[src/rtl/l1_arbiter.sv]
// Two-client arbiter that serialises L1I line reads and L1D reads/writebacks
// onto one registered L2 port, alternating grants when both clients contend.
module l1_arbiter (
  input  logic         clk,
  input  logic         rst,

  input  logic         i_pmem_read,
  input  logic [31:0]  i_pmem_address,
  output logic [255:0] i_pmem_rdata,
  output logic         i_pmem_resp,

  input  logic         d_pmem_read,
  input  logic         d_pmem_write,
  input  logic [31:0]  d_pmem_address,
  input  logic [255:0] d_pmem_wdata,
  output logic [255:0] d_pmem_rdata,
  output logic         d_pmem_resp,

  output logic         l2_read,
  output logic         l2_write,
  output logic [31:0]  l2_address,
  output logic [255:0] l2_wdata,
  input  logic [255:0] l2_rdata,
  input  logic         l2_resp
);

  typedef enum logic [1:0] {
    IDLE,
    SERVE_I,
    SERVE_D,
    DONE
  } state_t;

  state_t       state;
  logic         last_grant;   // 0 = I won last, 1 = D won last
  logic [255:0] rdata_reg;

  logic i_req;
  logic d_req;
  logic pick_d;

  assign i_req  = i_pmem_read;
  assign d_req  = d_pmem_read | d_pmem_write;
  // On a tie the client that did not win last time gets the port.
  assign pick_d = d_req & (~i_req | ~last_grant);

  assign i_pmem_rdata = rdata_reg;
  assign d_pmem_rdata = rdata_reg;

  // NOTE: every register here is assigned with <= so that all state updates
  // see the pre-edge values, regardless of statement order in the block.
  always_ff @(posedge clk) begin
    if (rst) begin
      state       <= IDLE;
      last_grant  <= 1'b1;
      rdata_reg   <= '0;
      l2_address  <= '0;
      l2_wdata    <= '0;
      l2_read     <= 1'b0;
      l2_write    <= 1'b0;
      i_pmem_resp <= 1'b0;
      d_pmem_resp <= 1'b0;
    end else begin
      case (state)
        IDLE: begin
          if (i_req || d_req) begin
            if (pick_d) begin
              state      <= SERVE_D;
              last_grant <= 1'b1;
              l2_address <= d_pmem_address;
              l2_wdata   <= d_pmem_wdata;
              // Writeback wins over a simultaneous read from the same client.
              l2_write   <= d_pmem_write;
              l2_read    <= ~d_pmem_write;
            end else begin
              state      <= SERVE_I;
              last_grant <= 1'b0;
              l2_address <= i_pmem_address;
              l2_read    <= 1'b1;
              l2_write   <= 1'b0;
            end
          end
        end

        SERVE_I, SERVE_D: begin
          if (l2_resp) begin
            rdata_reg   <= l2_rdata;
            l2_read     <= 1'b0;
            l2_write    <= 1'b0;
            i_pmem_resp <= (state == SERVE_I);
            d_pmem_resp <= (state == SERVE_D);
            state       <= DONE;
          end
        end

        DONE: begin
          // The idle cycle that follows lets the served client drop its request.
          i_pmem_resp <= 1'b0;
          d_pmem_resp <= 1'b0;
          state       <= IDLE;
        end

        default: state <= IDLE;
      endcase
    end
  end

endmodule

[config.mk]
export PLATFORM = ihp-sg13g2
export DESIGN_NAME = l1_arbiter
export DESIGN_NICKNAME = d
export VERILOG_FILES = /design/src/rtl/l1_arbiter.sv
export SDC_FILE = /design/constraint.sdc
export NUM_CORES = 1
export LEC_CHECK = 0
export BUFFER_PORTS_ARGS = -buffer_cell sg13g2_buf_4
export CAP_MARGIN = 20
export CORE_AREA = 20 20 453 456
export DETAILED_ROUTE_END_ITERATION = 8
export DIE_AREA = 0 0 473 476
export GPL_TIMING_DRIVEN = 0
export MAX_ROUTING_LAYER = Metal4
export PLACE_DENSITY_LB_ADDON = 0.2
export SLEW_MARGIN = 20
export SYNTH_ARGS = -nofsm -noshare
export SYNTH_HDL_FRONTEND = slang
export SYNTH_SLANG_ARGS = --single-unit
[constraint.sdc]
create_clock -name clk -period 2.1 [get_ports clk]
set_clock_uncertainty 0.15 [all_clocks]
set_input_delay 0.105 -clock clk [delete_from_list [all_inputs] [get_ports clk]]
set_output_delay 0.105 -clock clk [all_outputs]
set_load 0.01 [all_outputs]
# --- After elaboration in Yosys (flattened, before gate mapping) ---
# Index checks and enable logic that the tools add are counted.
# Widths: inputs -> output; s select.
word_totals:
  reg_bits: 551
  latchBits: 0
  ramBits: 0
  rom_bits: 0
  output_inout_bits: 804
  n_memories: 0
op_classes:
  addsub: 0
  multipliers: 0
  div: 0
  order_cmp: 0
  eq_ne: 5
  shifts: 0
  muxes: 17
  bitwise_logic: 6
  n_reduce_logical: 11
op_table:
  columns: ["operator", "n"]
  rows:
  - ["$mux 32", 1]
  - ["$mux 1", 8]
  - ["$pmux 1 s2", 4]
  - ["$reduce_and 2->1", 4]
  - ["$mux 2", 3]
  - ["$pmux 2 s3", 1]
  - ["$reduce_and 3->1", 2]
  - ["$eq 2x2->1 const B", 2]
  - ["$ne 2x2->1 const B", 2]
  - ["$reduce_bool 2->1", 2]
  - ["$not 1->1", 3]
  - ["$eq 2x1->1 const B", 1]
  - ["$logic_not 2->1", 1]
  - ["$or 1x1->1", 2]
  - ["$reduce_or 2->1", 1]
  - ["$and 1x1->1", 1]
  - ["$logic_or 1x1->1", 1]

# --- Logic depth before layout (Yosys ltp) ---
# Gate-level depths: netlist of the first run.
logic_depth:
  ltp_word: 6
  mapped_depth: 8
  ltp_nobuf: 4

# --- Least setup slack after synthesis of the first run ---
# OpenSTA, ideal clock, no wires.
synth_timing:
  path_kind: "flip-flop to flip-flop"
  from: "reg state[1]"
  to: "reg rdata_reg[41] (netlist: d_pmem_rdata[41])"
  setup_ps: 128
  t_arrival_ps: 893
  required_time_ps: 1822
  path_slack_ps: 929
  path_stages_with_launch: 9
  n_path_buf: 4
  synth_period_minus_slack_ps: 1171
  cell_sequence: "dfrbpq_1 > buf_16 > xor2_1 > and2_1 > buf_8 > buf_16 > buf_16 > nand2_1 > a21oi_2"
synth_via:
  elab_chain_len: 3
  word_cells_on_any_way: 4
  cone_classes: "2 x eq/ne; 2 x reduce/logical"
synth_lines:
  columns: ["item", "line", "text"]
  rows:
  - ["start, declared", "34", "state_t state;"]
  - ["start signal, assigned", "54", "state <= IDLE;"]
  - ["start signal, assigned", "68", "state <= SERVE_D;"]
  - ["start signal, assigned", "76", "state <= SERVE_I;"]
  - ["$eq 2x1->1 / $eq 2x2->1 (equally long branches)", "64", "case (state)"]
  - ["$reduce_or 2->1 *", "64", null]
  - ["$reduce_and 2->1 (no source line) *", null, null]
  - ["end signal, assigned", "87", "rdata_reg <= l2_rdata;"]
  - ["end, declared", "36", "logic [255:0] rdata_reg;"]
# Every way passes the cells marked *; elsewhere a longest branch is shown, timed or not.
# A chain may end at the register's enable or synchronous reset.

# --- Worst setup path in the final report of the first run ---
layout_timing:
  from: "in d_pmem_write"
  to: "reg l2_wdata[133]"
layout_via:
  elab_chain_len: 3
  word_cells_on_any_way: 4
  cone_classes: "2 x bitwise; 2 x reduce/logical"
layout_lines:
  columns: ["item", "line", "text"]
  rows:
  - ["start, declared", "13", "input logic d_pmem_write,"]
  - ["$or 1x1->1 *", "43", "assign d_req = d_pmem_read | d_pmem_write;"]
  - ["$and 1x1->1 / $logic_or 1x1->1 (equally long branches)", "45, 66", null]
  - ["$reduce_and 3->1 (no source line) *", null, null]
  - ["end signal, assigned", "71", "l2_wdata <= d_pmem_wdata;"]
  - ["end, declared", "22", "output logic [255:0] l2_wdata,"]
# Marks and branches as above.

==> results of run 1 <==
-- critical path: stages --
cell and delay [ns]:
sg13g2_dlygate4sd3_1 0.38, sg13g2_buf_4 0.10, sg13g2_or2_1 0.10, sg13g2_buf_2 0.10
sg13g2_nand3_1 0.06, sg13g2_buf_4 0.15, sg13g2_buf_16 0.11, sg13g2_buf_2 0.33
sg13g2_buf_16 0.17, sg13g2_buf_1 0.26, sg13g2_nand2_2 0.12, sg13g2_a21oi_2 0.08
-- what timing repair did --
action                                  4_1_cts  5_1_grt
hold buffers                                585        0
resized for setup                             6        3
cloned                                        0        0
hold endpoints to repair                    550        0
endpoints found under the setup margin      261       60
pin swaps                                     0        0
-- sequential cells by signal, indices dropped and copies added (netlist names) --
register and count:
last_grant 1, l2_address 32, d_pmem_resp 1, l2_read 1, l2_write 1, d_pmem_rdata 256
state 2, l2_wdata 256, i_pmem_resp 1
-- stage by stage --
stage               setup WS [ns]  TNS [ns]  hold WS [ns]  power (mW)  area (um^2)
CTS                        0.0171         0        0.0289        35.9        90800
floorplan                   0.929         0        0.0539        20.5        55400
global placement            0.700         0         0.120        24.4        75500
finish                      0.103         0         0.147        35.8        90900
global route               0.0122         0        0.0291        37.0        90900
detailed placement         -0.287    -35.69         0.121        24.9        76800
-- placed cells by master (no fill, tap or decap), types with 41 or more instances in the layout --
cell,n
sg13g2_buf_4,1399
sg13g2_nand2_1,600
sg13g2_dlygate4sd3_1,585
sg13g2_dfrbpq_1,551
sg13g2_tiehi,551
sg13g2_buf_1,490
sg13g2_nand2_2,461
sg13g2_a21oi_2,419
sg13g2_buf_16,173
sg13g2_a21oi_1,160
sg13g2_buf_8,41
-- power by group through the flow --
stage          registers, mW  clock network [mW]  logic (mW)
6_report                16.4                10.2        9.09
3_3_place_gp            16.5                   0        7.88
3_5_place_dp            16.6                   0        8.30
2_1_floorplan           16.5                   0        4.01
5_1_grt                 16.5                10.8        9.69
4_1_cts                 16.4                10.4        9.14
-- kinds of logic (layout without fill, tap and decap cells) --
family	Yosys count	in the layout	share of synthesized area
buf+inv	456	2706	0.136
compound gates	618	618	0.154
flops	551	551	0.525
xor+xnor	1	1	0.000282
simple gates	1079	1079	0.186
other cells	1	565	0.000141
-- path summary, 6_finish.rpt --
check / start / endpoint
max reg2reg: state[1] / d_pmem_rdata[192]
min reg2reg: l2_wdata[67] / l2_wdata[67]
max: d_pmem_write / l2_wdata[133]
min: l2_wdata[67] / l2_wdata[67]
-- metal layers --
layer,global-route usage,wire (um),vias to the layer above,part of all wire
Metal4,0.00402,4600,0,0.022
Metal5,-,0,-,0
Metal1,-,-,14020,-
Metal3,0.204,101000,467,0.47
Metal2,0.277,109000,12939,0.51
-- area by class of cell --
cell class / count / area, um^2
fillers: 10538 / 95500
repair buffers: 2152 / 31000
flip-flops and latches: 551 / 27000
multi-input cells: 1698 / 17500
plain buffers: 454 / 6980
clock buffers: 97 / 4400
tie cells: 551 / 4000
diodes: 14 / 76.2
inverters: 2 / 10.9
clock inverters: 1 / 5.44
==> summary.json, run 1 <==
{
  "yosys": {
    "count_of_state_elements_after_synthesis": 551,
    "ys_warn_count": 1,
    "synth_ff_type": "sg13g2_dfrbpq_1",
    "synth_top_cells_by_area": "sg13g2_dfrbpq_1 (52%), sg13g2_a21oi_2 (12%), sg13g2_nand2_2 (9.8%)",
    "post_synth_most_frequent_cells": "sg13g2_nand2_1 (600), sg13g2_dfrbpq_1 (551), sg13g2_nand2_2 (461)",
    "synth_seq_area_share": 0.525,
    "most_common_cell_in_the_netlist": "sg13g2_nand2_1",
    "mappedNetlistArea_um2": 51400,
    "synth_area_leader_cell": "sg13g2_dfrbpq_1",
    "postSynthCellCount": 2706,
    "synth_top_area_frac": 0.525,
    "synth_cell_types": 28,
    "synth.avg_cell_area_um2": 19.0
  },
  "power": {
    "vdd_drop_max_uv": 7680,
    "p_seq_frac": 0.459,
    "pint_mw": 27.5,
    "power_frac_clock": 0.286,
    "combinationalPowerShare": 0.254,
    "power_density_relative_to_cell_area_nw_per_um2": 394,
    "p_sw_frac": 0.231,
    "total_leakage_power_nw": 6930,
    "total_switching_power_mw": 8.26
  },
  "floorplanning": {
    "total_die_area_um2": 225000,
    "rows": 114,
    "tap_cells": 0,
    "num_io_pins": 1386,
    "chipHeight_um": 476,
    "floorplan.die.width_um": 473,
    "initial_core_utilization": 0.276,
    "placeableCoreArea_um2": 186000
  },
  "job": {
    "cap_viol_max_count": 0
  },
  "layout": {
    "post_route_cells_drive_above_1_share": 0.456,
    "final_cells": 5520,
    "area.growth.synth_to_final_pct": 76.7,
    "fin_nets": 6078,
    "final_core_density": 0.488
  },
  "timing": {
    "slew_viol_final": 0,
    "minimum_clock_period_after_layout_ns": 2.00,
    "max_clock_freq_ghz": 0.501,
    "rsz0062_at_grt": "false",
    "finalHoldViolations": 0,
    "tightest_slew_ns": 0.486,
    "drv_fanout": 1,
    "max-slew-margin-rel": 0.806,
    "report.final.setup_viol": 0,
    "fin_crit_sh": 0.951
  },
  "global_routing": {
    "vias_in_the_first_global_route": 30012,
    "number_of_antenna_violations_at_the_first_check_in_global_routing": 18,
    "grt_usage": 0.165,
    "congestion_overflow_gr": 0,
    "grt_pass1_wl_um": 288000,
    "maximum_number_of_pins_on_one_net_before_global_route_repair": 17
  },
  "setup_path": {
    "worst-endpoint-arrival_ns": 2.07,
    "endpoint_kind": "register",
    "worstSetupStartpointType": "input port",
    "worst-setup-path-type": "input port to register",
    "worst-path-max-fanout": 8,
    "critical_path_required_ns": 2.17,
    "reg2reg_slack_ns": 0.16,
    "timing.reg2reg.worst_path_depth": 10
  },
  "status": {
    "outcome": "complete, but fails checks",
    "failed_checks": "max-fanout violations"
  },
  "drt": {
    "wl_um": 214000,
    "detail_route.first_pass.iterations": 5,
    "drt.antenna.violating_nets": 0,
    "detail_route.wl_per_cell_um": 38.8,
    "drc": 0,
    "drt-vias-per-instance": 4.97,
    "starting_drc_count_in_detailed_routing": 1364,
    "detailroute.via_count": 27426
  },
  "cts": {
    "clock_path_buffers": 3,
    "clk-insertion-delay-late_ns": 0.35,
    "cts_setup_buffers": 0,
    "tritoncts.num_buffers": 86,
    "clk_pin_slew_ns": 0.02,
    "h-tree-depth": 4,
    "cts_root_buf": "sg13g2_buf_16",
    "clock_sinks": 551,
    "tritoncts": "done"
  },
  "hold_path": {
    "timing.hold.worst_path_depth": 2,
    "worst_hold_path_type": "register to register"
  },
  "place": {
    "place.gp.congestion": 0.790,
    "detailed_place_hpwl_um": 183000,
    "portBuffers": 1383,
    "place_inst": 4823
  }
}
No activity file was read; power rests on OpenSTA's default activity.
==> run 2, diff against run 1 <==
--- a/config.mk
+++ b/config.mk
@@ -5,11 +5,12 @@
 export SDC_FILE = /design/constraint.sdc
 export NUM_CORES = 1
 export LEC_CHECK = 0
+export ABC_AREA = 1
 export BUFFER_PORTS_ARGS = -buffer_cell sg13g2_buf_4
 export CAP_MARGIN = 20
-export CORE_AREA = 20 20 453 456
+export CORE_AREA = 20 20 459 462
 export DETAILED_ROUTE_END_ITERATION = 8
-export DIE_AREA = 0 0 473 476
+export DIE_AREA = 0 0 479 482
 export GPL_TIMING_DRIVEN = 0
 export MAX_ROUTING_LAYER = Metal4
 export PLACE_DENSITY_LB_ADDON = 0.2
==> run 2 against run 1 <==
Net effect: the flow still finishes with violations (max-fanout violations); maximum frequency increased by 1.4%; critical path depth decreased by 1; register-to-register slack better by 0.04 ns; clock power about the same; via count is 1.1% lower; critical path type unchanged; critical endpoint is now l2_address[20]; largest power group unchanged; highest routed layer unchanged.
==> summary.json, run 2 <==
{
  "hold_path": {
    "holdCritStartpoint": "d_pmem_rdata[8]",
    "timing.hold.worst_path_depth": {"value": 2, "change": "unchanged"},
    "timing.hold.worst_endpoint": "d_pmem_rdata[8]",
    "worst_hold_path_type": "register to register"
  },
  "drt": {
    "drt-vias-per-instance": {"value": 4.92, "change": "-0.96%"},
    "starting_drc_count_in_detailed_routing": {"value": 1270, "change": "-6.9%"},
    "detail_route.wl_per_cell": {"value": 37.1, "unit": "um", "change": "-4.3%"},
    "wl_metal3": {"value": 94400, "unit": "um", "change": "-6.4%"},
    "drt-metal2-wl": {"value": 106000, "unit": "um", "change": "-2.9%"},
    "detailroute.via_count": {"value": 27127, "change": "-1.1%"},
    "drc": {"value": 0, "change": "unchanged"},
    "detail_route.first_pass.iterations": {"value": 5, "change": "unchanged"},
    "wl": {"value": 205000, "unit": "um", "change": "-4.4%"},
    "drt.antenna.violating_nets": {"value": 0, "change": "unchanged"},
    "metal4WireLength": {"value": 4690, "unit": "um", "change": "+2.0%"}
  },
  "status": {
    "outcome": "complete, but fails checks",
    "failed_checks": "max-fanout violations"
  },
  "yosys": {
    "count_of_state_elements_after_synthesis": {"value": 551, "change": "unchanged"},
    "mappedNetlistArea": {"value": 47200, "unit": "um^2", "change": "-8.3%"},
    "synth_cell_types": {"value": 21, "change": "-25%"},
    "synth-compound-area-share": {"value": 0.177, "change": "+0.0232"},
    "synth_comb_area_leader": "compound AO/OA/AOI/OAI gates",
    "synth_xor_xnor_area_share": {"value": 0.000308, "change": "+0.0000256"},
    "synth_top_area_frac": {"value": 0.572, "change": "+0.0476"},
    "synth_area_leader_cell": "sg13g2_dfrbpq_1",
    "synth.avg_cell_area": {"value": 17.4, "unit": "um^2", "change": "-8.6%"},
    "post_synth_most_frequent_cells": "sg13g2_dfrbpq_1 (551), sg13g2_o21ai_1 (546), sg13g2_nor2_1 (368)",
    "muxShareOfSynthArea": {"value": 0, "change": "unchanged"},
    "synth-simple-area-share": {"value": 0.101, "change": "-0.0849"},
    "synth_seq_area_share": {"value": 0.572, "change": "+0.0476"},
    "postSynthCellCount": {"value": 2714, "change": "+0.30%"},
    "synth_ff_type": "sg13g2_dfrbpq_1",
    "ys_warn_count": {"value": 1, "change": "unchanged"},
    "synth_top_cells_by_area": "sg13g2_dfrbpq_1 (57%), sg13g2_o21ai_1 (11%), sg13g2_nor2_1 (5.7%)",
    "most_common_cell_in_the_netlist": "sg13g2_dfrbpq_1"
  },
  "floorplanning": {
    "floorplan.die.width": {"value": 479, "unit": "um", "change": "+1.3%"},
    "num_io_pins": {"value": 1386, "change": "unchanged"},
    "tap_cells": {"value": 0, "change": "unchanged"},
    "total_die_area": {"value": 231000, "unit": "um^2", "change": "+2.5%"},
    "placeableCoreArea": {"value": 192000, "unit": "um^2", "change": "+3.2%"},
    "initial_core_utilization": {"value": 0.245, "change": "-0.0309"},
    "chipHeight": {"value": 482, "unit": "um", "change": "+1.3%"},
    "rows": {"value": 116, "change": "+1.8%"}
  },
  "place": {
    "place.gp.congestion": {"value": 0.827, "change": "+4.8%"},
    "detailed_place_hpwl": {"value": 173000, "unit": "um", "change": "-5.3%"},
    "place_inst": {"value": 4828, "change": "+0.10%"},
    "dp_worst_setup_slack": {"value": -0.0872, "unit": "ns", "change": "+0.199 ns"},
    "portBuffers": {"value": 1384, "change": "+0.072%"}
  },
  "timing": {
    "drv_fanout": {"value": 1, "change": "unchanged"},
    "post-route-worst-setup-slack": {"value": 0.131, "unit": "ns", "change": "+0.0276 ns"},
    "slew_viol_final": {"value": 0, "change": "unchanged"},
    "max-slew-margin-rel": {"value": 0.800, "change": "-0.00653"},
    "tightest_slew": {"value": 0.502, "unit": "ns", "change": "+0.0164 ns"},
    "max_clock_freq": {"value": 0.508, "unit": "GHz", "change": "+1.4%"},
    "minimum_clock_period_after_layout": {"value": 1.97, "unit": "ns", "change": "-0.0276 ns"},
    "report.final.setup_viol": {"value": 0, "change": "unchanged"},
    "fin_crit_sh": {"value": 0.938, "change": "-0.0131"},
    "finalHoldViolations": {"value": 0, "change": "unchanged"},
    "rsz0062_at_grt": "false",
    "setup_tns": {"value": 0, "unit": "ns", "change": "unchanged"}
  },
  "setup_path": {
    "worst-setup-path-type": "input port to register",
    "critical_path_required": {"value": 2.19, "unit": "ns", "change": "+0.02 ns"},
    "endpoint_kind": "register",
    "worst-path-max-fanout": {"value": 8, "change": "unchanged"},
    "worstSetupStartpointType": "input port",
    "worst-endpoint-arrival": {"value": 2.06, "unit": "ns", "change": "about the same"},
    "r2r_start": "last_grant",
    "reg2reg_slack": {"value": 0.20, "unit": "ns", "change": "+0.04 ns"},
    "timing.reg2reg.worst_path_depth": {"value": 10, "change": "unchanged"},
    "r2r-end": "l2_address[24]"
  },
  "power": {
    "total_switching_power": {"value": 15.0, "unit": "mW", "change": "+81%"},
    "vdd_drop_max": {"value": 11200, "unit": "uV", "change": "+46%"},
    "power_frac_clock": {"value": 0.197, "change": "-0.089"},
    "p_sw_frac": {"value": 0.288, "change": "+0.0575"},
    "total_leakage_power": {"value": 7490, "unit": "nW", "change": "+8.0%"},
    "pint": {"value": 36.9, "unit": "mW", "change": "+34%"},
    "p_seq_frac": {"value": 0.418, "change": "-0.041"},
    "power_density_relative_to_cell_area": {"value": 600, "unit": "nW/um^2", "change": "+52%"},
    "combinationalPowerShare": {"value": 0.385, "change": "+0.131"}
  },
  "cts": {
    "clk_pin_slew": {"value": 0.03, "unit": "ns", "change": "about the same"},
    "tritoncts": "done",
    "cts_setup_buffers": {"value": 0, "change": "unchanged"},
    "clock_path_buffers": {"value": 3, "change": "unchanged"},
    "clock_sinks": {"value": 551, "change": "unchanged"},
    "clk-insertion-delay-late": {"value": 0.36, "unit": "ns", "change": "about the same"},
    "cts_root_buf": "sg13g2_buf_16",
    "h-tree-depth": {"value": 4, "change": "unchanged"},
    "tritoncts.num_buffers": {"value": 86, "change": "unchanged"}
  },
  "layout": {
    "final_common_cell": "sg13g2_buf_4",
    "final_cells": {"value": 5513, "change": "-0.13%"},
    "fin_nets": {"value": 6080, "change": "+0.033%"},
    "total_of_fill_cells_in_the_finished_design": {"value": 11407, "change": "+8.2%"},
    "layout_common_cells": "sg13g2_buf_4 (1421), sg13g2_dlygate4sd3_1 (581), sg13g2_dfrbpq_1 (551), sg13g2_tiehi (551), sg13g2_o21ai_1 (546)",
    "area_of_all_sequential_standard_cells": {"value": 27000, "unit": "um^2", "change": "unchanged"},
    "post_route_cells_drive_above_1_share": {"value": 0.344, "change": "-0.112"},
    "area_used_by_multi_input_combinational_logic": {"value": 13100, "unit": "um^2", "change": "-25%"},
    "area.growth.synth_to_final_pct": 83.4
  },
  "global_routing": {
    "congestion_overflow_gr": {"value": 0, "change": "unchanged"},
    "grt_pass1_wl": {"value": 272000, "unit": "um", "change": "-5.6%"},
    "number_of_antenna_violations_at_the_first_check_in_global_routing": {"value": 21, "change": "+3"},
    "grt_usage": {"value": 0.153, "change": "-0.0122"},
    "maximum_number_of_pins_on_one_net_before_global_route_repair": {"value": 17, "change": "unchanged"},
    "vias_in_the_first_global_route": {"value": 29127, "change": "-2.9%"}
  },
  "job": {
    "cap_viol_max_count": {"value": 0, "change": "unchanged"}
  }
}
run 2: changes by cell type in the layout (fill, tap and decap cells not counted), moves of 36 or more:
cell / before / now
sg13g2_inv_1: 3 / 262
sg13g2_buf_2: 15 / 52
sg13g2_o21ai_1: 36 / 546
sg13g2_a21oi_2: 419 / 80
sg13g2_buf_16: 173 / 123
sg13g2_a21oi_1: 160 / 245
sg13g2_nand2_1: 600 / 46
sg13g2_nor2_2: 1 / 151
sg13g2_nor2_1: 3 / 368
sg13g2_nand2_2: 461 / 3
sg13g2_buf_1: 490 / 454
run 2: metal layers:
metal,vias up,track usage,part of all wire
Metal1,13995,-,-
Metal2,12685,0.263,0.52
Metal3,447,0.184,0.46
Metal4,0,0.00297,0.023
Metal5,-,-,0
run 2: layout make-up:
type	count	share of cell area
diodes	5	0.000315
plain buffers	451	0.0650
clock buffers	97	0.0509
clock inverters	1	0.0000629
inverters	264	0.0167
multi-input cells	1447	0.151
flip-flops and latches	551	0.312
tie cells	551	0.0462
repair buffers	2146	0.357
run 2: repair_timing:
action,CTS,global route
pin swaps,0,0
resized for setup,1,8
endpoints found under the hold margin,550,0
endpoints found under the setup margin,48,34
hold buffers,582,0
run 2: worst max-delay path by stage:
stage,start,to,cells after the start
after floorplan,state[0],d_pmem_rdata[185],8
after global placement,rst,d_pmem_rdata[196],7
after detailed placement,state[1],d_pmem_rdata[201],10
after CTS,last_grant,l2_address[13],9
after global routing,last_grant,l2_wdata[191],12
final,rst,l2_address[20],11
run 2: power groups by stage:
stage                     sequential [mW]  clock, mW  combinational [mW]
after CTS                            21.7       10.3                20.1
after detailed placement             21.8          0                19.0
after global routing                 22.0       10.7                21.4
after global placement               21.7          0                18.4
after floorplan                      21.5          0                7.73
final                                21.7       10.2                20.0
run 2: metrics by stage:
stage          utilization  hold WS, ns  power, mW  instance area [um^2]
6_report             0.450        0.151       51.9                 86500
5_1_grt              0.450       0.0632       54.2                 86500
4_1_cts              0.449       0.0224       52.2                 86500
3_5_place_dp         0.377        0.107       40.8                 72600
3_3_place_gp         0.370        0.108       40.1                 71200
2_1_floorplan            -       0.0603       29.2                 51200
run 2: critical path, cell delays in order:
cell and delay [ns]:
sg13g2_dlygate4sd3_1 0.39, sg13g2_buf_4 0.10, sg13g2_inv_1 0.03, sg13g2_buf_4 0.16
sg13g2_buf_8 0.11, sg13g2_buf_2 0.17, sg13g2_buf_1 0.17, sg13g2_buf_1 0.24
sg13g2_o21ai_1 0.10, sg13g2_a21oi_1 0.09, sg13g2_dlygate4sd3_1 0.38
run 2: cells by family after synthesis:
group,after synthesis
buf+inv,715
simple gates,575
xor+xnor,1
flops,551
compound gates,871
other cells,1
